The PDK used here is ASAP7 with modified .lib files: the timing, capacitance and power values were changed, while the .lef, .gds and wire RC files are unchanged. All results below are for the modified .lib, and differ from what the original PDK gives.

<file path="src/rtl/onfi_wb_master.sv">
// Request/response front end driving a single-outstanding Wishbone classic initiator.
// Define ONFI_WB_TIMEOUT_EN to add a bus watchdog that ends stalled cycles with rsp_tmo_o.
module onfi_wb_master #(
    parameter int MM_DATA_W      = 32,
    parameter int MM_ADDR_W      = 8,
    parameter int TIMEOUT_CYCLES = 16
) (
    input  logic                 mm_clk_i,
    input  logic                 mm_rst_n_i,

    input  logic                 req_valid_i,
    output logic                 req_ready_o,
    input  logic                 req_we_i,
    input  logic [MM_ADDR_W-1:0] req_addr_i,
    input  logic [MM_DATA_W-1:0] req_dat_i,

    output logic                 rsp_valid_o,
    input  logic                 rsp_ready_i,
    output logic [MM_DATA_W-1:0] rsp_dat_o,
    output logic                 rsp_err_o,
    output logic                 rsp_tmo_o,

    output logic                 mm_cyc_o,
    output logic                 mm_stb_o,
    output logic                 mm_we_o,
    output logic [MM_ADDR_W-1:0] mm_addr_o,
    output logic [MM_DATA_W-1:0] mm_dat_o,
    input  logic [MM_DATA_W-1:0] mm_dat_i,
    input  logic                 mm_ack_i,
    input  logic                 mm_err_i
);

    if (TIMEOUT_CYCLES < 1 || TIMEOUT_CYCLES > 255) begin : g_bad_timeout
        $error("onfi_wb_master: TIMEOUT_CYCLES must be within 1..255");
    end

    typedef enum logic [1:0] {
        IDLE = 2'd0,
        BUS  = 2'd1,
        RESP = 2'd2
    } state_t;

    state_t                 state_q, state_d;
    logic                   ready_q, ready_d;
    logic                   cyc_q, cyc_d;
    logic                   we_q, we_d;
    logic [MM_ADDR_W-1:0]   addr_q, addr_d;
    logic [MM_DATA_W-1:0]   wdat_q, wdat_d;
    logic [MM_DATA_W-1:0]   rdat_q, rdat_d;
    logic                   err_q, err_d;

`ifdef ONFI_WB_TIMEOUT_EN
    localparam logic [7:0] TMO_LAST = 8'(TIMEOUT_CYCLES - 1);
    logic                   tmo_q, tmo_d;
    logic [7:0]             cnt_q, cnt_d;
`endif

    always_comb begin
        state_d = state_q;
        we_d    = we_q;
        addr_d  = addr_q;
        wdat_d  = wdat_q;
        rdat_d  = rdat_q;
        err_d   = err_q;
`ifdef ONFI_WB_TIMEOUT_EN
        tmo_d   = tmo_q;
        cnt_d   = cnt_q;
`endif
        case (state_q)
            IDLE: begin
                if (req_valid_i && ready_q) begin
                    state_d = BUS;
                    we_d    = req_we_i;
                    addr_d  = req_addr_i;
                    wdat_d  = req_we_i ? req_dat_i : '0;
                    rdat_d  = '0;
                    err_d   = 1'b0;
`ifdef ONFI_WB_TIMEOUT_EN
                    tmo_d   = 1'b0;
                    cnt_d   = '0;
`endif
                end
            end
            BUS: begin
                // An error outranks a simultaneous ack, and either outranks watchdog expiry.
                if (mm_err_i) begin
                    state_d = RESP;
                    err_d   = 1'b1;
                    rdat_d  = '0;
                end else if (mm_ack_i) begin
                    state_d = RESP;
                    rdat_d  = we_q ? '0 : mm_dat_i;
                end
`ifdef ONFI_WB_TIMEOUT_EN
                else if (cnt_q == TMO_LAST) begin
                    state_d = RESP;
                    tmo_d   = 1'b1;
                    rdat_d  = '0;
                end else begin
                    cnt_d = cnt_q + 8'd1;
                end
`endif
            end
            RESP: begin
                if (rsp_ready_i) begin
                    state_d = IDLE;
                end
            end
            default: state_d = IDLE;
        endcase
        ready_d = (state_d == IDLE);
        cyc_d   = (state_d == BUS);
    end

    // Ready is registered so it stays low for the whole reset and rises one edge after release.
    always_ff @(posedge mm_clk_i) begin
        if (!mm_rst_n_i) begin
            state_q <= IDLE;
            ready_q <= 1'b0;
            cyc_q   <= 1'b0;
            we_q    <= 1'b0;
            addr_q  <= '0;
            wdat_q  <= '0;
            rdat_q  <= '0;
            err_q   <= 1'b0;
`ifdef ONFI_WB_TIMEOUT_EN
            tmo_q   <= 1'b0;
            cnt_q   <= '0;
`endif
        end else begin
            state_q <= state_d;
            ready_q <= ready_d;
            cyc_q   <= cyc_d;
            we_q    <= we_d;
            addr_q  <= addr_d;
            wdat_q  <= wdat_d;
            rdat_q  <= rdat_d;
            err_q   <= err_d;
`ifdef ONFI_WB_TIMEOUT_EN
            tmo_q   <= tmo_d;
            cnt_q   <= cnt_d;
`endif
        end
    end

    assign req_ready_o = ready_q;
    assign rsp_valid_o = (state_q == RESP);
    assign rsp_dat_o   = rdat_q;
    assign rsp_err_o   = err_q;
`ifdef ONFI_WB_TIMEOUT_EN
    assign rsp_tmo_o   = tmo_q;
`else
    assign rsp_tmo_o   = 1'b0;
`endif

    assign mm_cyc_o    = cyc_q;
    assign mm_stb_o    = cyc_q;
    assign mm_we_o     = we_q;
    assign mm_addr_o   = addr_q;
    assign mm_dat_o    = wdat_q;

endmodule

</file>
<file path="config.mk">
export PLATFORM = asap7
export DESIGN_NAME = onfi_wb_master
export DESIGN_NICKNAME = d
export VERILOG_FILES = /design/src/rtl/onfi_wb_master.sv
export SDC_FILE = /design/constraint.sdc
export NUM_CORES = 1
export LEC_CHECK = 0
export ABC_AREA = 1
export BUFFER_PORTS_ARGS = -buffer_cell BUFx2_ASAP7_75t_R
export CORE_MARGIN = 1.2
export CORE_UTILIZATION = 30
export CORNER = TC
export CTS_CLUSTER_SIZE = 30
export DETAILED_ROUTE_END_ITERATION = 8
export PLACE_DENSITY = 0.61
export SYNTH_ARGS = -nofsm -noshare
export SYNTH_HDL_FRONTEND = slang
export SYNTH_SLANG_ARGS = --single-unit
export TC_NLDM_LIB_FILES = /design/modified/asap7sc7p5t_AO_RVT_TT_nldm_211120.lib /design/modified/asap7sc7p5t_INVBUF_RVT_TT_nldm_220122.lib /design/modified/asap7sc7p5t_OA_RVT_TT_nldm_211120.lib /design/modified/asap7sc7p5t_SIMPLE_RVT_TT_nldm_211120.lib /design/modified/asap7sc7p5t_SEQ_RVT_TT_nldm_220123.lib
export TNS_END_PERCENT = 50
</file>
<file path="constraint.sdc">
# times in ps, capacitances in fF
create_clock -name mm_clk_i -period 330 [get_ports mm_clk_i]
set_clock_uncertainty 5 [all_clocks]
set_input_delay 66 -clock mm_clk_i [delete_from_list [all_inputs] [get_ports mm_clk_i]]
set_output_delay 66 -clock mm_clk_i [all_outputs]
set_load 2 [all_outputs]
</file>
<file path="asap7_excerpts/config.mk">
# Some lines of asap7/config.mk
# A value set with ?= is a default, which the design's own settings replace.
export DONT_USE_CELLS          = *x1p*_ASAP7* *xp*_ASAP7*
export DONT_USE_CELLS          += SDF* ICG*
export IO_PLACER_H             ?= M4
export IO_PLACER_V             ?= M5
export PLACE_DENSITY ?= 0.60
export MIN_ROUTING_LAYER       ?= M2
export MIN_CLK_ROUTING_LAYER   ?= M4
export MAX_ROUTING_LAYER       ?= M7
</file>
<file path="asap7_excerpts/tech.lef">
# Some lines of asap7/lef/asap7_tech_1x_201209.lef
LAYER M2
  TYPE ROUTING ;
  DIRECTION HORIZONTAL ;
  WIDTH 0.018 ;
  PITCH 0.045 0.036 ;
END M2
LAYER M3
  TYPE ROUTING ;
  DIRECTION VERTICAL ;
  PITCH 0.036 ;
  WIDTH 0.018 ;
END M3
LAYER M4
  TYPE ROUTING ;
  DIRECTION HORIZONTAL ;
  PITCH 0.048 ;
  WIDTH 0.024 ;
END M4
LAYER M5
  TYPE ROUTING ;
  DIRECTION VERTICAL ;
  PITCH 0.048 ;
  WIDTH 0.024 ;
END M5
LAYER M6
  TYPE ROUTING ;
  DIRECTION HORIZONTAL ;
  PITCH 0.064 ;
  WIDTH 0.032 ;
END M6
LAYER M7
  TYPE ROUTING ;
  DIRECTION VERTICAL ;
  PITCH 0.064 ;
  WIDTH 0.032 ;
  TYPE ROUTING ;
  DIRECTION VERTICAL ;
END M7
# Some lines of asap7/lef/asap7sc7p5t_28_R_1x_220121a.lef
SITE asap7sc7p5t
  CLASS CORE ;
  SIZE 0.054 BY 0.270 ;
END asap7sc7p5t
</file>
<file path="asap7_excerpts/setRC.tcl">
# Some lines of asap7/setRC.tcl
# kohm/um and fF/um, for estimates until the routed wires are extracted.
set_layer_rc -layer M2 -resistance 4.62311E-02 -capacitance 1.84542E-01
set_layer_rc -layer M3 -resistance 3.63251E-02 -capacitance 1.53955E-01
set_layer_rc -layer M4 -resistance 2.03083E-02 -capacitance 1.89434E-01
set_layer_rc -layer M5 -resistance 1.93005E-02 -capacitance 1.71593E-01
set_layer_rc -layer M6 -resistance 1.18619E-02 -capacitance 1.76146E-01
set_layer_rc -layer M7 -resistance 1.25311E-02 -capacitance 1.47030E-01
set_wire_rc -signal -resistance 3.23151E-02 -capacitance 1.73323E-01
set_wire_rc -clock -resistance 5.13971E-02 -capacitance 1.44549E-01
</file>
<file path="asap7_excerpts/modified/cells.lib">
/* modified .lib: these are not the original PDK's values */
/* An excerpt, not the whole library; the values are the modified ones that the flow read. It holds,
   for a selection of cell families, the type with the most total area after synthesis (run 1). It
   also covers part of the worst setup path after layout (run 1). Delay tables are given for some
   arcs of that path, cut to the rows and columns near its slews and loads. The other tables are
   samples, cut to their first index points. Units and nominal conditions, the same in each file,
   are given once. Everything else is left out. */
/* /design/modified/asap7sc7p5t_AO_RVT_TT_nldm_211120.lib (modified) */
library (asap7sc7p5t_AO_RVT_TT_nldm_211120) {
  delay_model : table_lookup;
  capacitive_load_unit (1,ff);
  leakage_power_unit : "1pW";
  time_unit : "1ps";
  voltage_unit : "1V";
  nom_voltage : 0.7;
  lu_table_template (delay_template_7x7_x1) {
    variable_1 : input_net_transition;
    variable_2 : total_output_net_capacitance;
  }
  cell (AOI21x1_ASAP7_75t_R) {
    area : 0.11664;
    leakage_power () {
      value : 140.924;
    }
    pin (Y) {
      direction : output;
      function : "(!A1 * !B) + (!A2 * !B)";
      max_capacitance : 23.04;
      timing () {
        related_pin : "A1";
        timing_sense : negative_unate;
        timing_type : combinational;
        cell_rise (delay_template_7x7_x1) {
          index_1 ("5, 10");
          index_2 ("0.36, 0.72, 1.44");
          values ( \
            "10.7734, 12.7882, 16.6595", \
            "12.4179, 14.4135, 18.308" \
          );
        }
      }
    }
    pin (A1) {
      direction : input;
      capacitance : 1.53528;
    }
    pin (A2) {
      direction : input;
      capacitance : 1.32934;
    }
    pin (B) {
      direction : input;
      capacitance : 1.56543;
    }
  }
}
/* /design/modified/asap7sc7p5t_INVBUF_RVT_TT_nldm_220122.lib (modified) */
library (asap7sc7p5t_INVBUF_RVT_TT_nldm_211120) {
  lu_table_template (delay_template_7x7_x1) {
    variable_1 : input_net_transition;
    variable_2 : total_output_net_capacitance;
  }
  cell (BUFx2_ASAP7_75t_R) {
    area : 0.0729;
    leakage_power () {
      value : 121.419;
    }
    pin (Y) {
      direction : output;
      function : "A";
      max_capacitance : 92.16;
      timing () {
        related_pin : "A";
        timing_sense : positive_unate;
        timing_type : combinational;
        cell_rise (delay_template_7x7_x1) {
          index_1 ("5, 10");
          index_2 ("2.88, 5.76");
          values ( \
            "27.053, 35.0348", \
            "29.3348, 37.4628" \
          );
        }
      }
    }
    pin (A) {
      direction : input;
      capacitance : 0.587707;
    }
  }
  cell (INVx1_ASAP7_75t_R) {
    area : 0.04374;
    leakage_power () {
      value : 29.1605;
    }
    pin (Y) {
      direction : output;
      function : "!A";
      max_capacitance : 46.08;
      timing () {
        related_pin : "A";
        timing_sense : negative_unate;
        timing_type : combinational;
        cell_rise (delay_template_7x7_x1) {
          index_1 ("20, 40");
          index_2 ("0.72, 1.44");
          values ( \
            "13.2162, 17.4062", \
            "17.8865, 23.5964" \
          );
        }
      }
    }
    pin (A) {
      direction : input;
      capacitance : 0.8617;
    }
  }
}
/* /design/modified/asap7sc7p5t_OA_RVT_TT_nldm_211120.lib (modified) */
library (asap7sc7p5t_OA_RVT_TT_nldm_211120) {
  lu_table_template (delay_template_7x7_x1) {
    variable_1 : input_net_transition;
    variable_2 : total_output_net_capacitance;
  }
  power_lut_template (power_template_7x7_x1) {
    variable_1 : input_transition_time;
    variable_2 : total_output_net_capacitance;
  }
  cell (OAI21x1_ASAP7_75t_R) {
    area : 0.11664;
    leakage_power () {
      value : 109.266;
    }
    pin (Y) {
      direction : output;
      function : "(!A1 * !A2) + (!B)";
      max_capacitance : 46.08;
      timing () {
        related_pin : "A1";
        timing_sense : negative_unate;
        timing_type : combinational;
        cell_rise (delay_template_7x7_x1) {
          index_1 ("5, 10");
          index_2 ("0.72, 1.44, 2.88");
          values ( \
            "10.9515, 13.9723, 19.9674", \
            "12.5595, 15.6106, 21.6436" \
          );
        }
      }
      internal_power () {
        related_pin : "B";
        when : "(!A1 * A2)";
        rise_power (power_template_7x7_x1) {
          index_1 ("5, 10");
          index_2 ("0.72, 1.44, 2.88");
          values ( \
            "0.503224, 0.508629, 0.517313", \
            "0.488566, 0.498354, 0.501912" \
          );
        }
      }
    }
    pin (A1) {
      direction : input;
      capacitance : 1.22364;
    }
    pin (A2) {
      direction : input;
      capacitance : 1.04775;
    }
    pin (B) {
      direction : input;
      capacitance : 1.37576;
    }
  }
}
/* /design/modified/asap7sc7p5t_SIMPLE_RVT_TT_nldm_211120.lib (modified) */
library (asap7sc7p5t_SIMPLE_RVT_TT_nldm_211120) {
  lu_table_template (delay_template_7x7_x1) {
    variable_1 : input_net_transition;
    variable_2 : total_output_net_capacitance;
  }
  power_lut_template (power_template_7x7_x1) {
    variable_1 : input_transition_time;
    variable_2 : total_output_net_capacitance;
  }
  cell (AND2x2_ASAP7_75t_R) {
    area : 0.08748;
    pin (Y) {
      direction : output;
      function : "(A * B)";
      max_capacitance : 92.16;
      timing () {
        related_pin : "B";
        timing_sense : positive_unate;
        timing_type : combinational;
        cell_rise (delay_template_7x7_x1) {
          index_1 ("20, 40");
          index_2 ("1.44, 2.88");
          values ( \
            "20.7175, 23.7953", \
            "25.0996, 28.2526" \
          );
        }
      }
    }
    pin (A) {
      direction : input;
      capacitance : 0.473659;
    }
    pin (B) {
      direction : input;
      capacitance : 0.515796;
    }
  }
  cell (AND3x1_ASAP7_75t_R) {
    area : 0.08748;
    leakage_power () {
      value : 90.684;
    }
    pin (Y) {
      direction : output;
      function : "(A * B * C)";
      max_capacitance : 46.08;
    }
    pin (A) {
      direction : input;
      capacitance : 0.57796;
    }
    pin (B) {
      direction : input;
      capacitance : 0.541955;
    }
    pin (C) {
      direction : input;
      capacitance : 0.541244;
    }
  }
  cell (NOR2x1_ASAP7_75t_R) {
    area : 0.08748;
    leakage_power () {
      value : 102.578;
    }
    pin (Y) {
      direction : output;
      function : "(!A * !B)";
      max_capacitance : 46.08;
      timing () {
        related_pin : "A";
        timing_sense : negative_unate;
        timing_type : combinational;
        cell_rise (delay_template_7x7_x1) {
          index_1 ("5, 10");
          index_2 ("0.72, 1.44, 2.88");
          values ( \
            "12.06, 15.7057, 22.8878", \
            "14.0138, 17.6883, 24.9077" \
          );
        }
      }
      internal_power () {
        related_pin : "B";
        rise_power (power_template_7x7_x1) {
          index_1 ("5, 10, 20");
          index_2 ("0.72, 1.44");
          values ( \
            "0.232643, 0.237202", \
            "0.225267, 0.232283", \
            "0.220203, 0.223941" \
          );
        }
      }
    }
    pin (A) {
      direction : input;
      capacitance : 0.971319;
    }
    pin (B) {
      direction : input;
      capacitance : 0.986665;
    }
  }
  cell (TIELOx1_ASAP7_75t_R) {
    area : 0.04374;
    leakage_power () {
      value : 1.19202;
    }
    pin (L) {
      direction : output;
      function : "0";
    }
  }
}
/* /design/modified/asap7sc7p5t_SEQ_RVT_TT_nldm_220123.lib (modified) */
library (asap7sc7p5t_SEQ_RVT_TT_nldm_220123) {
  lu_table_template (delay_template_7x7) {
    variable_1 : input_net_transition;
    variable_2 : total_output_net_capacitance;
  }
  power_lut_template (passive_power_template_7x1) {
    variable_1 : input_transition_time;
  }
  cell (DFFHQNx1_ASAP7_75t_R) {
    area : 0.2916;
    leakage_power () {
      value : 199.871;
    }
    pin (QN) {
      direction : output;
      function : "IQN";
      max_capacitance : 46.08;
      timing () {
        related_pin : "CLK";
        timing_sense : non_unate;
        timing_type : rising_edge;
        cell_fall (delay_template_7x7) {
          index_1 ("10, 20, 40");
          index_2 ("1.44, 2.88, 5.76");
          values ( \
            "50.7955, 58.8626, 70.9165", \
            "53.9702, 62.0357, 74.0926", \
            "59.4308, 67.4946, 79.5536" \
          );
        }
      }
    }
    pin (CLK) {
      direction : input;
      capacitance : 0.674125;
      internal_power () {
        when : "(!D * !QN)";
        fall_power (passive_power_template_7x1) {
          index_1 ("5, 10, 20");
          values ( \
            "0.918139, 0.912648, 0.90321" \
          );
        }
      }
    }
    pin (D) {
      direction : input;
      capacitance : 0.793527;
    }
    ff (IQN,IQNN) {
      clocked_on : "CLK";
      next_state : "!D";
    }
  }
}
</file>
Results with the modified .lib:
# Word level (Yosys, flattened, before mapping)
# Index checks and enable logic that the tools add are counted.
# op_classes
n_reduce_logical	7
muxes	14
n_eq_ne	6
div	0
mul	0
n_lt_le_gt_ge	0
n_addsub	0
n_bitwise	0
shifts	0
# op_table
op	count
32-bit 2-to-1 mux	5
32-bit one-hot mux with 2 select lines	1
2-bit 2-to-1 mux	4
2-bit one-hot mux with 3 select lines	1
3-bit AND reduction	2
2-bit by 1-bit equality test with 1-bit output (second input constant)	2
2-bit logical NOT	2
2-bit != test (second input constant)	2
3-bit != test (second input constant)	1
2-bit equality test (second input constant)	1
1-bit 2-to-1 mux	2
1-bit one-hot mux with 2 select lines	1
2-bit AND reduction	1
2-bit nonzero test	1
1-bit logical AND	1
# word_totals
register_bits	78
out_inout_bits	79
mem_count	0
ram_bits	0
romBits	0
latchBits	0

# Depth between registers and ports, before layout
# Gate-level depths: netlist (run 1).
# depth
word_depth	4
depth_mapped	8

# Worst setup path before layout (run 1)
# Ideal clock, no wire load.
# synth_timing
kind	in2reg
start	in mm_rst_n_i
end	reg wdat_q[23] (netlist: mm_dat_o[23])
required_ps	304.7
arrival_ps	225.5
path_slack_ps	79.2
path_stages	5
setup_ps	20.3
path_buffers	3
path_cell_list	BUFx2 > BUFx3 > BUFx3 > OAI21x1 > INVx1
# synth_lines
element	line_no	text
start: declaration	9	input logic mm_rst_n_i,
end signal: assignment	136	wdat_q <= wdat_d;
end: declaration	48	logic [MM_DATA_W-1:0] wdat_q, wdat_d;
# No word-level cell between the ends.

# Worst setup path in the final report (run 1)
# layout_timing
start	reg state_q[1]
end	out rsp_valid_o
# layout_via
elab_chain_len	1
# layout_rtl
element	line_no	text
start: declaration	43	state_t state_q, state_d;
start signal: assignment	131	state_q <= state_d;
2-bit equality test	147	assign rsp_valid_o = (state_q == RESP);
end: declaration	17	output logic rsp_valid_o,
# No other way between the ends.

# Cells and area after synthesis (run 1), for the excerpt's cell types
# synth_cells_by_type
cell	count	area_um2
DFFHQNx1	77	22.453
OAI21x1	66	7.698
NOR2x1	65	5.686
INVx1	113	4.943
AND3x1	38	3.324
AND2x2	33	2.887
BUFx2	18	1.312
AOI21x1	1	0.117
TIELOx1	1	0.044
types not in the excerpt (12)	81	9.375
all cells	493	57.839

# Cell delays on the worst setup path of the routed design (run 1)
# Loads are pin plus wire capacitance. Wire resistance can move a delay away from a plain table lookup.
# layout_launch
kind	reg2out
launch_clock_arrival_ps	90.7
# layout_path_arcs
cell	pins	edge_in_out	wire_delay_in_ps	in_slew_ps	load_fF	cell_delay_ps	t_out_ps
DFFHQNx1	CLK to QN	rise to fall	0.0	39.3	3.33	69.1	159.8
INVx1	A to Y	fall to rise	0.3	37.5	1.18	20.8	180.9
AND2x2	B to Y	rise to rise	0.1	23.3	0.69	19.8	200.8
BUFx2	A to Y	rise to rise	0.1	8.1	2.96	28.5	229.3
# layout_capture
arrival_ps	229.8
required_ps	259.0
path_slack_ps	29.2

Results with the modified .lib:
==> results of run 1 <==
==> synth_stat cells (all sizes together) <==
| cell | instances | area share (%) |
|---|---|---|
| NOR2 | 70 | 11 |
| AND4 | 32 | 5.6 |
| AOI21 | 1 | 0.20 |
| DFFHQN | 77 | 39 |
| INV | 117 | 9.0 |
| AND2 | 36 | 5.7 |
| BUF | 38 | 7.3 |
| TIELO | 1 | 0.076 |
| OA21 | 17 | 3.0 |
| OAI21 | 66 | 13 |
| AND3 | 38 | 5.7 |
==> power by group through the flow <==
stage	logic (µW)	clock network, µW	registers, µW
after floorplan	153	0	517
after global placement	193	0	519
after detailed placement	195	0	519
after CTS	197	265	498
after global routing	205	273	499
final	196	259	498
==> kinds of logic (layout without fill, tap and decap cells) <==
| kind of cell | after synthesis | in the layout | synth area share (%) |
|---|---|---|---|
| compound gates | 84 | 84 | 16.5 |
| flops | 77 | 77 | 38.8 |
| simple gates | 176 | 176 | 28.2 |
| buf+inv | 155 | 310 | 16.4 |
| other cells | 1 | 1 | 0.0756 |
==> final timing paths <==
| check | end | depth (start not counted) | from | slack, ps |
|---|---|---|---|---|
| max | rsp_valid_o | 3 | state_q[1]$_SDFF_PN0_ | 29 |
| min | mm_dat_o[26]$_SDFFE_PN0P_ | 4 | req_dat_i[26] | 9 |
| max reg2reg | rsp_dat_o[30]$_SDFFE_PN0P_ | 6 | state_q[0]$_SDFF_PN0_ | 36 |
| min reg2reg | rsp_dat_o[25]$_SDFFE_PN0P_ | 2 | rsp_dat_o[25]$_SDFFE_PN0P_ | 70 |
==> registers in the layout, summed over array words and instances (netlist names) <==
name         cells
mm_addr_o        8
mm_dat_o        32
mm_we_o          1
req_ready_o      1
rsp_dat_o       32
rsp_err_o        1
state_q          2
==> layout by cell type (no fill, tap or decap), types with 3 or more instances in the layout <==
cell | synthesis | layout
BUFx2 | 18 | 164
BUFx3 | 6 | 6
NOR2x1 | 65 | 65
BUFx4 | 1 | 9
AND2x4 | 3 | 3
OA21x2 | 17 | 17
AND4x1 | 32 | 32
AND2x2 | 33 | 33
NOR2x2 | 5 | 5
INVx1 | 113 | 113
BUFx6f | 7 | 7
OAI21x1 | 66 | 66
DFFHQNx1 | 77 | 77
BUFx10 | 0 | 4
AND3x1 | 38 | 38
INVx4 | 1 | 3
==> stage by stage <==
stage / setup slack (ps) / util [%] / hold slack, ps / total power [µW] / area (µm²)
finish: 29.2 / 38.6 / 8.50 / 953 / 72.0
global route: 13.5 / 38.6 / 0.591 / 978 / 72.0
CTS: 22.7 / 38.6 / 1.68 / 960 / 72.0
detailed placement: 37.9 / 37.2 / 70.4 / 713 / 69.4
global placement: 40.5 / 37.2 / 70.9 / 712 / 69.4
floorplan: 79.2 / - / 68.7 / 670 / 57.8
==> routing by layer <==
layer / part of all wire [%] / global-route usage, % / vias up
M7: 0 / 0 / -
M6: 0 / 0 / 0
M5: 8.4 / 3.87 / 0
M4: 9.6 / 2.68 / 99
M3: 43 / 11.5 / 226
M2: 39 / 13.1 / 2194
M1: - / - / 1811
==> layout make-up <==
| type | count | area, µm² | share of cell area, % |
|---|---|---|---|
| timing repair buffer | 177 | 13.5 | 18.8 |
| tap | 100 | 2.92 | 4.05 |
| clock inverter | 2 | 0.175 | 0.243 |
| clock buffer | 14 | 1.82 | 2.53 |
| multi-input combinational | 260 | 25.9 | 35.9 |
| inverter | 117 | 5.22 | 7.25 |
| tie | 1 | 0.0437 | 0.0607 |
| sequential | 77 | 22.5 | 31.2 |
==> worst max-delay path, cell delays in order (launching register included) <==
cell and delay [ps]:
DFFHQNx1 69, INVx1 21, AND2x2 20, BUFx2 29
==> metrics.txt, run 1 <==
# TYPE chip_impl_metric gauge
chip_impl_info{name="run_status",value="complete, no violations"} 1
chip_impl_metric{name="post_route_setup_tns",unit="ps"} 0
chip_impl_metric{name="drv_slew",unit=""} 0
chip_impl_metric{name="detail_route.wirelength.m2",unit="µm"} 525
chip_impl_metric{name="timing.critical_path.fanout_max",unit=""} 4
chip_impl_metric{name="synth.net_count",unit=""} 572
chip_impl_metric{name="global_route.overflow_total",unit=""} 0
chip_impl_metric{name="internal-power",unit="µW"} 721
chip_impl_info{name="critPathKind",value="register to output port"} 1
chip_impl_metric{name="design.die.area",unit="µm²"} 265
chip_impl_metric{name="fin_cells",unit=""} 748
chip_impl_info{name="hold_removal_path_class",value="input port to register"} 1
chip_impl_metric{name="irDropWorstVdd",unit="mV"} 3.25
chip_impl_metric{name="core-area",unit="µm²"} 187
chip_impl_metric{name="first_global_vias",unit=""} 4412
chip_impl_metric{name="layout.filler_cells",unit=""} 972
chip_impl_metric{name="cts_htree_levels",unit=""} 3
chip_impl_metric{name="comb_power_share",unit="%"} 20.5
chip_impl_metric{name="swShare",unit="%"} 24.3
chip_impl_metric{name="m3_length",unit="µm"} 590
chip_impl_info{name="worstSetupStartpointType",value="register"} 1
chip_impl_metric{name="cts_setup_buffers",unit=""} 0
chip_impl_metric{name="max_freq",unit="MHz"} 3320
chip_impl_info{name="grt_setup_unrepaired",value="no"} 1
chip_impl_metric{name="globalplace.congestion",unit=""} 0.539
chip_impl_metric{name="hold_violations",unit=""} 0
chip_impl_metric{name="cp_data_required_time",unit="ps"} 259
chip_impl_metric{name="average_wire_per_standard_cell",unit="µm"} 1.82
chip_impl_metric{name="yosys.cell_types.count",unit=""} 21
chip_impl_info{name="clock_tree_from_tritoncts",value="built"} 1
chip_impl_metric{name="floorplan.initialDensity",unit="%"} 31.0
chip_impl_metric{name="port_buffers",unit=""} 156
chip_impl_metric{name="die_height",unit="µm"} 16.3
chip_impl_metric{name="synth_area_per_cell",unit="µm²"} 0.117
chip_impl_info{name="cts-root-buf",value="BUFx4"} 1
chip_impl_metric{name="worst_skew_pair.late_latency",unit="ps"} 91
chip_impl_metric{name="post-route-min-period",unit="ps"} 301
chip_impl_metric{name="global_route.usage.total",unit="%"} 6.33
chip_impl_metric{name="num_io_pins",unit=""} 158
chip_impl_info{name="capturing_element_type_of_the_critical_path",value="output port"} 1
chip_impl_metric{name="num_antenna_cells",unit=""} 0
chip_impl_metric{name="clk_transition_reported_paths",unit="ps"} 40
chip_impl_metric{name="yosys_warnings",unit=""} 1
chip_impl_metric{name="clock_path_buffers",unit=""} 2
chip_impl_metric{name="placed_cells",unit=""} 723
chip_impl_metric{name="global_route_wire_length_before_repair",unit="µm"} 2150
chip_impl_metric{name="post-route-period-util",unit="%"} 91.1
chip_impl_metric{name="drt_wl_total",unit="µm"} 1360
chip_impl_metric{name="synthToLayoutAreaGrowth",unit="%"} 24.6
chip_impl_metric{name="proportion_of_layout_cells_with_a_drive_suffix_above_1",unit="%"} 39.4
chip_impl_metric{name="antenna_violating_nets_post_route",unit=""} 0
chip_impl_metric{name="post-route-drc-count",unit=""} 0
chip_impl_metric{name="tritoncts_num_sinks",unit=""} 77
chip_impl_metric{name="synth_sequential_area_ratio",unit="%"} 38.8
chip_impl_metric{name="timing.slew.headroom",unit="%"} 58.9
chip_impl_metric{name="syn-cell-area",unit="µm²"} 57.8
chip_impl_metric{name="num_rows",unit=""} 50
chip_impl_metric{name="die_width",unit="µm"} 16.3
chip_impl_metric{name="pwr-share-seq",unit="%"} 52.3
chip_impl_metric{name="cts.hold.buffers_added",unit=""} 8
chip_impl_metric{name="detailedPlacementHpwl",unit="µm"} 1020
chip_impl_metric{name="num-nets-final",unit=""} 722
chip_impl_metric{name="crit_arrival",unit="ps"} 230
chip_impl_metric{name="setup_viol",unit=""} 0
chip_impl_metric{name="viasPerCell",unit=""} 5.79
chip_impl_metric{name="dr_total_vias",unit=""} 4330
chip_impl_metric{name="maximum_number_of_pins_on_one_net_before_global_route_repair",unit=""} 41
chip_impl_metric{name="routed-wl-m4",unit="µm"} 130
chip_impl_metric{name="postCtsResizedCells",unit=""} 0
chip_impl_metric{name="p_per_area",unit="mW/mm²"} 13200
chip_impl_metric{name="net-switching-power",unit="µW"} 232
chip_impl_metric{name="first_pass_iters",unit=""} 3
chip_impl_metric{name="numCtsBuffers",unit=""} 9
chip_impl_metric{name="p_clk_share",unit="%"} 27.2
chip_impl_metric{name="cellLeakagePower",unit="µW"} 0.0587
chip_impl_metric{name="slew_worst_pin",unit="ps"} 132
chip_impl_metric{name="maxCapViolations",unit=""} 0
chip_impl_metric{name="synthCells",unit=""} 493
chip_impl_metric{name="ys_ff_latch",unit=""} 77
chip_impl_metric{name="drtIter0Drc",unit=""} 42
(Power assumes the default switching activity.)
==> inputs of run 2 (changes only) <==
Settings changed: CORE_UTILIZATION 30 to 45, PLACE_DENSITY 0.61 to 0.8.
Results with the modified .lib:
==> metrics.txt, run 2 (synthesized netlist as in run 1, its figures left out) <==
# TYPE chip_impl_metric gauge
chip_impl_metric{name="tritoncts_num_sinks",unit=""} 77
chip_impl_metric{name="num_rows",unit=""} 41
chip_impl_metric{name="average_wire_per_standard_cell",unit="µm"} 1.73
chip_impl_info{name="critPathKind",value="register to output port"} 1
chip_impl_metric{name="maximum_number_of_pins_on_one_net_before_global_route_repair",unit=""} 41
chip_impl_metric{name="viasPerCell",unit=""} 6.11
chip_impl_metric{name="global_route.overflow_total",unit=""} 0
chip_impl_metric{name="synthToLayoutAreaGrowth",unit="%"} 24.7
chip_impl_metric{name="p_clk_share",unit="%"} 26.6
chip_impl_info{name="hold_removal_path_class",value="input port to register"} 1
chip_impl_info{name="mostFrequentLayoutCell",value="BUFx2"} 1
chip_impl_metric{name="globalplace.congestion",unit=""} 0.547
chip_impl_metric{name="first_pass_iters",unit=""} 3
chip_impl_metric{name="p_per_area",unit="mW/mm²"} 13200
chip_impl_metric{name="cts_htree_levels",unit=""} 3
chip_impl_metric{name="global_route_wire_length_before_repair",unit="µm"} 2050
chip_impl_metric{name="cp_data_required_time",unit="ps"} 259
chip_impl_metric{name="dr_total_vias",unit=""} 4468
chip_impl_metric{name="post-route-period-util",unit="%"} 93.0
chip_impl_metric{name="finalHoldWorstSlack",unit="ps"} 9.28
chip_impl_metric{name="p_total",unit="µW"} 950
chip_impl_info{name="worstSetupStartpointType",value="register"} 1
chip_impl_metric{name="routed-wl-m4",unit="µm"} 111
chip_impl_metric{name="detailedPlacementHpwl",unit="µm"} 959
chip_impl_metric{name="numCtsBuffers",unit=""} 9
chip_impl_metric{name="cts_setup_buffers",unit=""} 0
chip_impl_metric{name="timing.critical_path.fanout_max",unit=""} 13
chip_impl_metric{name="global_route.usage.total",unit="%"} 8.22
chip_impl_metric{name="clk_transition_reported_paths",unit="ps"} 39
chip_impl_metric{name="design.die.area",unit="µm²"} 189
chip_impl_metric{name="num_antenna_cells",unit=""} 0
chip_impl_info{name="cts-root-buf",value="BUFx4"} 1
chip_impl_metric{name="antenna_violating_nets_post_route",unit=""} 0
chip_impl_info{name="capturing_element_type_of_the_critical_path",value="output port"} 1
chip_impl_metric{name="drtIter0Drc",unit=""} 71
chip_impl_metric{name="timing.slew.headroom",unit="%"} 56.9
chip_impl_info{name="grt_setup_unrepaired",value="no"} 1
chip_impl_metric{name="core-area",unit="µm²"} 125
chip_impl_metric{name="clock_path_buffers",unit=""} 2
chip_impl_metric{name="placed_cells",unit=""} 707
chip_impl_metric{name="internal-power",unit="µW"} 721
chip_impl_metric{name="drv_slew",unit=""} 0
chip_impl_metric{name="swShare",unit="%"} 24.1
chip_impl_metric{name="first_global_vias",unit=""} 4502
chip_impl_metric{name="max_freq",unit="MHz"} 3260
chip_impl_metric{name="drt_wl_total",unit="µm"} 1270
chip_impl_metric{name="worst_skew_pair.late_latency",unit="ps"} 91
chip_impl_metric{name="hold_violations",unit=""} 0
chip_impl_metric{name="detail_route.wirelength.m2",unit="µm"} 468
chip_impl_metric{name="fin_cells",unit=""} 731
chip_impl_metric{name="slew_worst_pin",unit="ps"} 138
chip_impl_metric{name="post-route-drc-count",unit=""} 0
chip_impl_metric{name="floorplan.initialDensity",unit="%"} 46.3
chip_impl_metric{name="post_route_setup_tns",unit="ps"} 0
chip_impl_metric{name="maxCapViolations",unit=""} 0
chip_impl_metric{name="post-route-min-period",unit="ps"} 307
chip_impl_metric{name="die_height",unit="µm"} 13.7
chip_impl_metric{name="net-switching-power",unit="µW"} 229
chip_impl_metric{name="proportion_of_layout_cells_with_a_drive_suffix_above_1",unit="%"} 39.6
chip_impl_metric{name="m3_length",unit="µm"} 576
chip_impl_metric{name="irDropWorstVdd",unit="mV"} 11.1
chip_impl_metric{name="utilization",unit="%"} 57.7
chip_impl_metric{name="crit_arrival",unit="ps"} 236
chip_impl_metric{name="cellLeakagePower",unit="µW"} 0.0598
chip_impl_metric{name="num_io_pins",unit=""} 158
chip_impl_metric{name="pwr-share-seq",unit="%"} 52.5
chip_impl_metric{name="comb_power_share",unit="%"} 20.9
chip_impl_info{name="layout.cells.most_common_list",value="BUFx2 (163), INVx1 (113), DFFHQNx1 (76)"} 1
chip_impl_metric{name="port_buffers",unit=""} 156
chip_impl_metric{name="num-nets-final",unit=""} 723
chip_impl_metric{name="setup_viol",unit=""} 0
chip_impl_info{name="clock_tree_from_tritoncts",value="built"} 1
chip_impl_metric{name="die_width",unit="µm"} 13.7
chip_impl_info{name="run_status",value="complete, no violations"} 1
run 2: changes by cell type in the layout (fill, tap and decap cells not counted), moves of 2 or more:
cell / delta
BUFx6f: -2
BUFx3: +3
BUFx24: +3
BUFx10: -3
INVx2: +2
run 2: per-stage QoR:
step	area, µm²	worst slack (ps)
floorplan	57.8	79.2
global placement	69.6	36.9
detailed placement	69.6	35.5
CTS	72.1	5.72
global route	72.1	8.65
finish	72.1	23.1
run 2: worst paths after layout:
path                                    from                    endpoint  slack, ps  depth (start not counted)
setup / recovery        mm_we_o$_SDFFE_PN0P_                     mm_we_o         23                          2
hold / removal                  req_dat_i[7]    mm_dat_o[7]$_SDFFE_PN0P_          9                          4
setup reg to reg       state_q[0]$_SDFF_PN0_   mm_addr_o[7]$_SDFFE_PN0P_         37                          5
hold reg to reg   rsp_dat_o[20]$_SDFFE_PN0P_  rsp_dat_o[20]$_SDFFE_PN0P_         70                          2
run 2: power groups by stage:
stage | registers, µW | clock network, µW | logic [µW]
3_5_place_dp | 519 | 0 | 197
5_1_grt | 500 | 264 | 208
6_report | 499 | 252 | 199
2_1_floorplan | 517 | 0 | 153
4_1_cts | 499 | 255 | 200
3_3_place_gp | 519 | 0 | 196
run 2: final cells by class:
type,instances,area [µm²]
multi-input cells,260,25.9
clock inverters,3,0.204
inverters,117,5.22
fillers,664,52.8
tie cells,1,0.0437
well taps,82,2.39
flip-flops and latches,77,22.5
clock buffers,13,1.74
repair buffers,178,14.2
run 2: what timing repair did:
action	CTS	global route
endpoints found under the hold margin	8	0
gates resized for setup	0	1
hold buffers	8	0
endpoints found under the setup margin	0	1
run 2: critical path: stages (launching register included):
cell,delay (ps)
DFFHQNx2,92
INVx1,21
BUFx2,33
run 2: routing by layer:
metal	track usage [%]	vias to the layer above	share of wire [%]
M7	0	-	0
M6	0	0	0
M5	5.11	2	8.7
M4	3.15	112	8.8
M3	15.5	266	45
M2	16.8	2275	37
M1	-	1813	-
==> inputs of run 3 (changes only) <==
Settings changed: CTS_BUF_LIST set to BUFx4_ASAP7_75t_R BUFx8_ASAP7_75t_R.
Results with the modified .lib:
==> metrics.txt, run 3 (synthesized netlist as in run 1, its figures left out) <==
# TYPE chip_impl_metric gauge
chip_impl_info{name="run_status",value="complete, no violations"} 1
chip_impl_metric{name="global_route.overflow_total",unit=""} 0
chip_impl_metric{name="net-switching-power",unit="µW"} 229
chip_impl_metric{name="crit_arrival",unit="ps"} 236
chip_impl_metric{name="tritoncts_num_sinks",unit=""} 77
chip_impl_metric{name="internal-power",unit="µW"} 674
chip_impl_metric{name="synthToLayoutAreaGrowth",unit="%"} 23.9
chip_impl_metric{name="maxCapViolations",unit=""} 0
chip_impl_metric{name="post-route-min-period",unit="ps"} 307
chip_impl_info{name="layout.cells.most_common_list",value="BUFx2 (163), INVx1 (113), DFFHQNx1 (76)"} 1
chip_impl_metric{name="timing.slew.headroom",unit="%"} 58.3
chip_impl_metric{name="cp_data_required_time",unit="ps"} 259
chip_impl_metric{name="finalHoldWorstSlack",unit="ps"} 8.25
chip_impl_metric{name="dr_total_vias",unit=""} 4405
chip_impl_metric{name="numCtsBuffers",unit=""} 9
chip_impl_metric{name="num_rows",unit=""} 41
chip_impl_info{name="grt_setup_unrepaired",value="no"} 1
chip_impl_metric{name="globalplace.congestion",unit=""} 0.547
chip_impl_metric{name="global_route.usage.total",unit="%"} 8.21
chip_impl_metric{name="pwr-share-seq",unit="%"} 55.2
chip_impl_metric{name="cellLeakagePower",unit="µW"} 0.0590
chip_impl_metric{name="setup_viol",unit=""} 0
chip_impl_info{name="clock_tree_from_tritoncts",value="built"} 1
chip_impl_metric{name="drt_wl_total",unit="µm"} 1270
chip_impl_metric{name="first_global_vias",unit=""} 4492
chip_impl_info{name="mostFrequentLayoutCell",value="BUFx2"} 1
chip_impl_metric{name="irDropWorstVdd",unit="mV"} 9.11
chip_impl_metric{name="max_freq",unit="MHz"} 3260
chip_impl_info{name="capturing_element_type_of_the_critical_path",value="output port"} 1
chip_impl_metric{name="die_width",unit="µm"} 13.7
chip_impl_metric{name="port_buffers",unit=""} 156
chip_impl_metric{name="num_antenna_cells",unit=""} 0
chip_impl_metric{name="drv_slew",unit=""} 0
chip_impl_metric{name="layout.filler_cells",unit=""} 666
chip_impl_info{name="cts-root-buf",value="BUFx4"} 1
chip_impl_metric{name="average_wire_per_standard_cell",unit="µm"} 1.73
chip_impl_metric{name="p_per_area",unit="mW/mm²"} 12600
chip_impl_metric{name="viasPerCell",unit=""} 6.03
chip_impl_metric{name="clock_path_buffers",unit=""} 2
chip_impl_info{name="worstSetupStartpointType",value="register"} 1
chip_impl_info{name="critPathKind",value="register to output port"} 1
chip_impl_metric{name="cts_setup_buffers",unit=""} 0
chip_impl_metric{name="seq_area",unit="µm²"} 22.5
chip_impl_metric{name="fin_cells",unit=""} 731
chip_impl_metric{name="post-route-drc-count",unit=""} 0
chip_impl_metric{name="post_route_setup_tns",unit="ps"} 0
chip_impl_metric{name="timing.critical_path.fanout_max",unit=""} 13
chip_impl_metric{name="floorplan.initialDensity",unit="%"} 46.3
chip_impl_info{name="hold_removal_path_class",value="input port to register"} 1
chip_impl_metric{name="slew_worst_pin",unit="ps"} 133
chip_impl_metric{name="worst_skew_pair.late_latency",unit="ps"} 91
chip_impl_metric{name="num_io_pins",unit=""} 158
chip_impl_metric{name="p_clk_share",unit="%"} 22.8
chip_impl_metric{name="die_height",unit="µm"} 13.7
chip_impl_metric{name="first_pass_iters",unit=""} 3
chip_impl_metric{name="p_total",unit="µW"} 904
chip_impl_metric{name="multi_input_comb_area",unit="µm²"} 25.9
chip_impl_metric{name="cts_htree_levels",unit=""} 3
chip_impl_metric{name="post-route-period-util",unit="%"} 92.9
chip_impl_metric{name="proportion_of_layout_cells_with_a_drive_suffix_above_1",unit="%"} 39.6
chip_impl_metric{name="clk_transition_reported_paths",unit="ps"} 41
chip_impl_metric{name="design.die.area",unit="µm²"} 189
chip_impl_metric{name="maximum_number_of_pins_on_one_net_before_global_route_repair",unit=""} 41
chip_impl_metric{name="num-nets-final",unit=""} 723
chip_impl_metric{name="detailedPlacementHpwl",unit="µm"} 959
chip_impl_metric{name="hold_violations",unit=""} 0
chip_impl_metric{name="drtIter0Drc",unit=""} 65
chip_impl_metric{name="comb_power_share",unit="%"} 22.0
chip_impl_metric{name="global_route_wire_length_before_repair",unit="µm"} 2050
chip_impl_metric{name="swShare",unit="%"} 25.4
chip_impl_metric{name="core-area",unit="µm²"} 125
chip_impl_metric{name="antenna_violating_nets_post_route",unit=""} 0
chip_impl_metric{name="placed_cells",unit=""} 707
==> run 3: changes by cell type in the layout (fill, tap and decap cells not counted), sizes merged <==
| cell | change |
|---|---|
| INV | +2 |
| BUF | -2 |
==> run 3: metal layers <==
metal  GRT usage (%)  vias to the layer above  wire length (µm)
M1                 -                     1813                 -
M2              16.7                     2236               473
M3              15.6                      244               578
M4              3.15                      110               104
M5              5.07                        2               109
M6                 0                        0                 0
M7                 0                        -                 0
==> run 3: power groups by stage <==
stage                     clock network (µW)  logic (µW)  registers, µW
after floorplan                            0         153            517
after global placement                     0         196            519
after detailed placement                   0         197            519
after CTS                                209         200            499
after global routing                     218         207            500
final                                    206         199            499
==> run 3: final timing paths <==
kind | endpoint | startpoint | cells after the start | slack (ps)
max | mm_we_o | mm_we_o$_SDFFE_PN0P_ | 2 | 23
min | mm_dat_o[15]$_SDFFE_PN0P_ | req_dat_i[15] | 4 | 8
max reg2reg | mm_addr_o[7]$_SDFFE_PN0P_ | state_q[0]$_SDFF_PN0_ | 5 | 35
min reg2reg | rsp_dat_o[20]$_SDFFE_PN0P_ | rsp_dat_o[20]$_SDFFE_PN0P_ | 2 | 70
==> run 3: area by class of cell <==
class | instances | share of cell area [%]
tie cells | 1 | 0.0610
repair buffers | 178 | 19.8
well taps | 82 | 3.34
multi-input cells | 260 | 36.1
flip-flops and latches | 77 | 31.4
clock inverters | 5 | 0.468
inverters | 117 | 7.28
clock buffers | 11 | 1.57
==> run 3: timing repair <==
action | 4_1_cts | 5_1_grt
endpoints found under the setup margin | 0 | 1
gates resized for setup | 0 | 1
hold buffers | 8 | 0
endpoints found under the hold margin | 8 | 0
==> run 3: worst max-delay path: stages, from the launching register on <==
cell,delay [ps]
DFFHQNx2,91
INVx1,21
BUFx2,33
==> run 3: stage by stage <==
stage | cell area [µm²] | utilization [%] | setup slack (ps)
6_report | 71.7 | 57.4 | 23.4
5_1_grt | 71.7 | 57.4 | 8.70
4_1_cts | 71.6 | 57.3 | 5.72
3_5_place_dp | 69.6 | 55.7 | 35.5
3_3_place_gp | 69.6 | 55.7 | 36.9
2_1_floorplan | 57.8 | - | 79.2
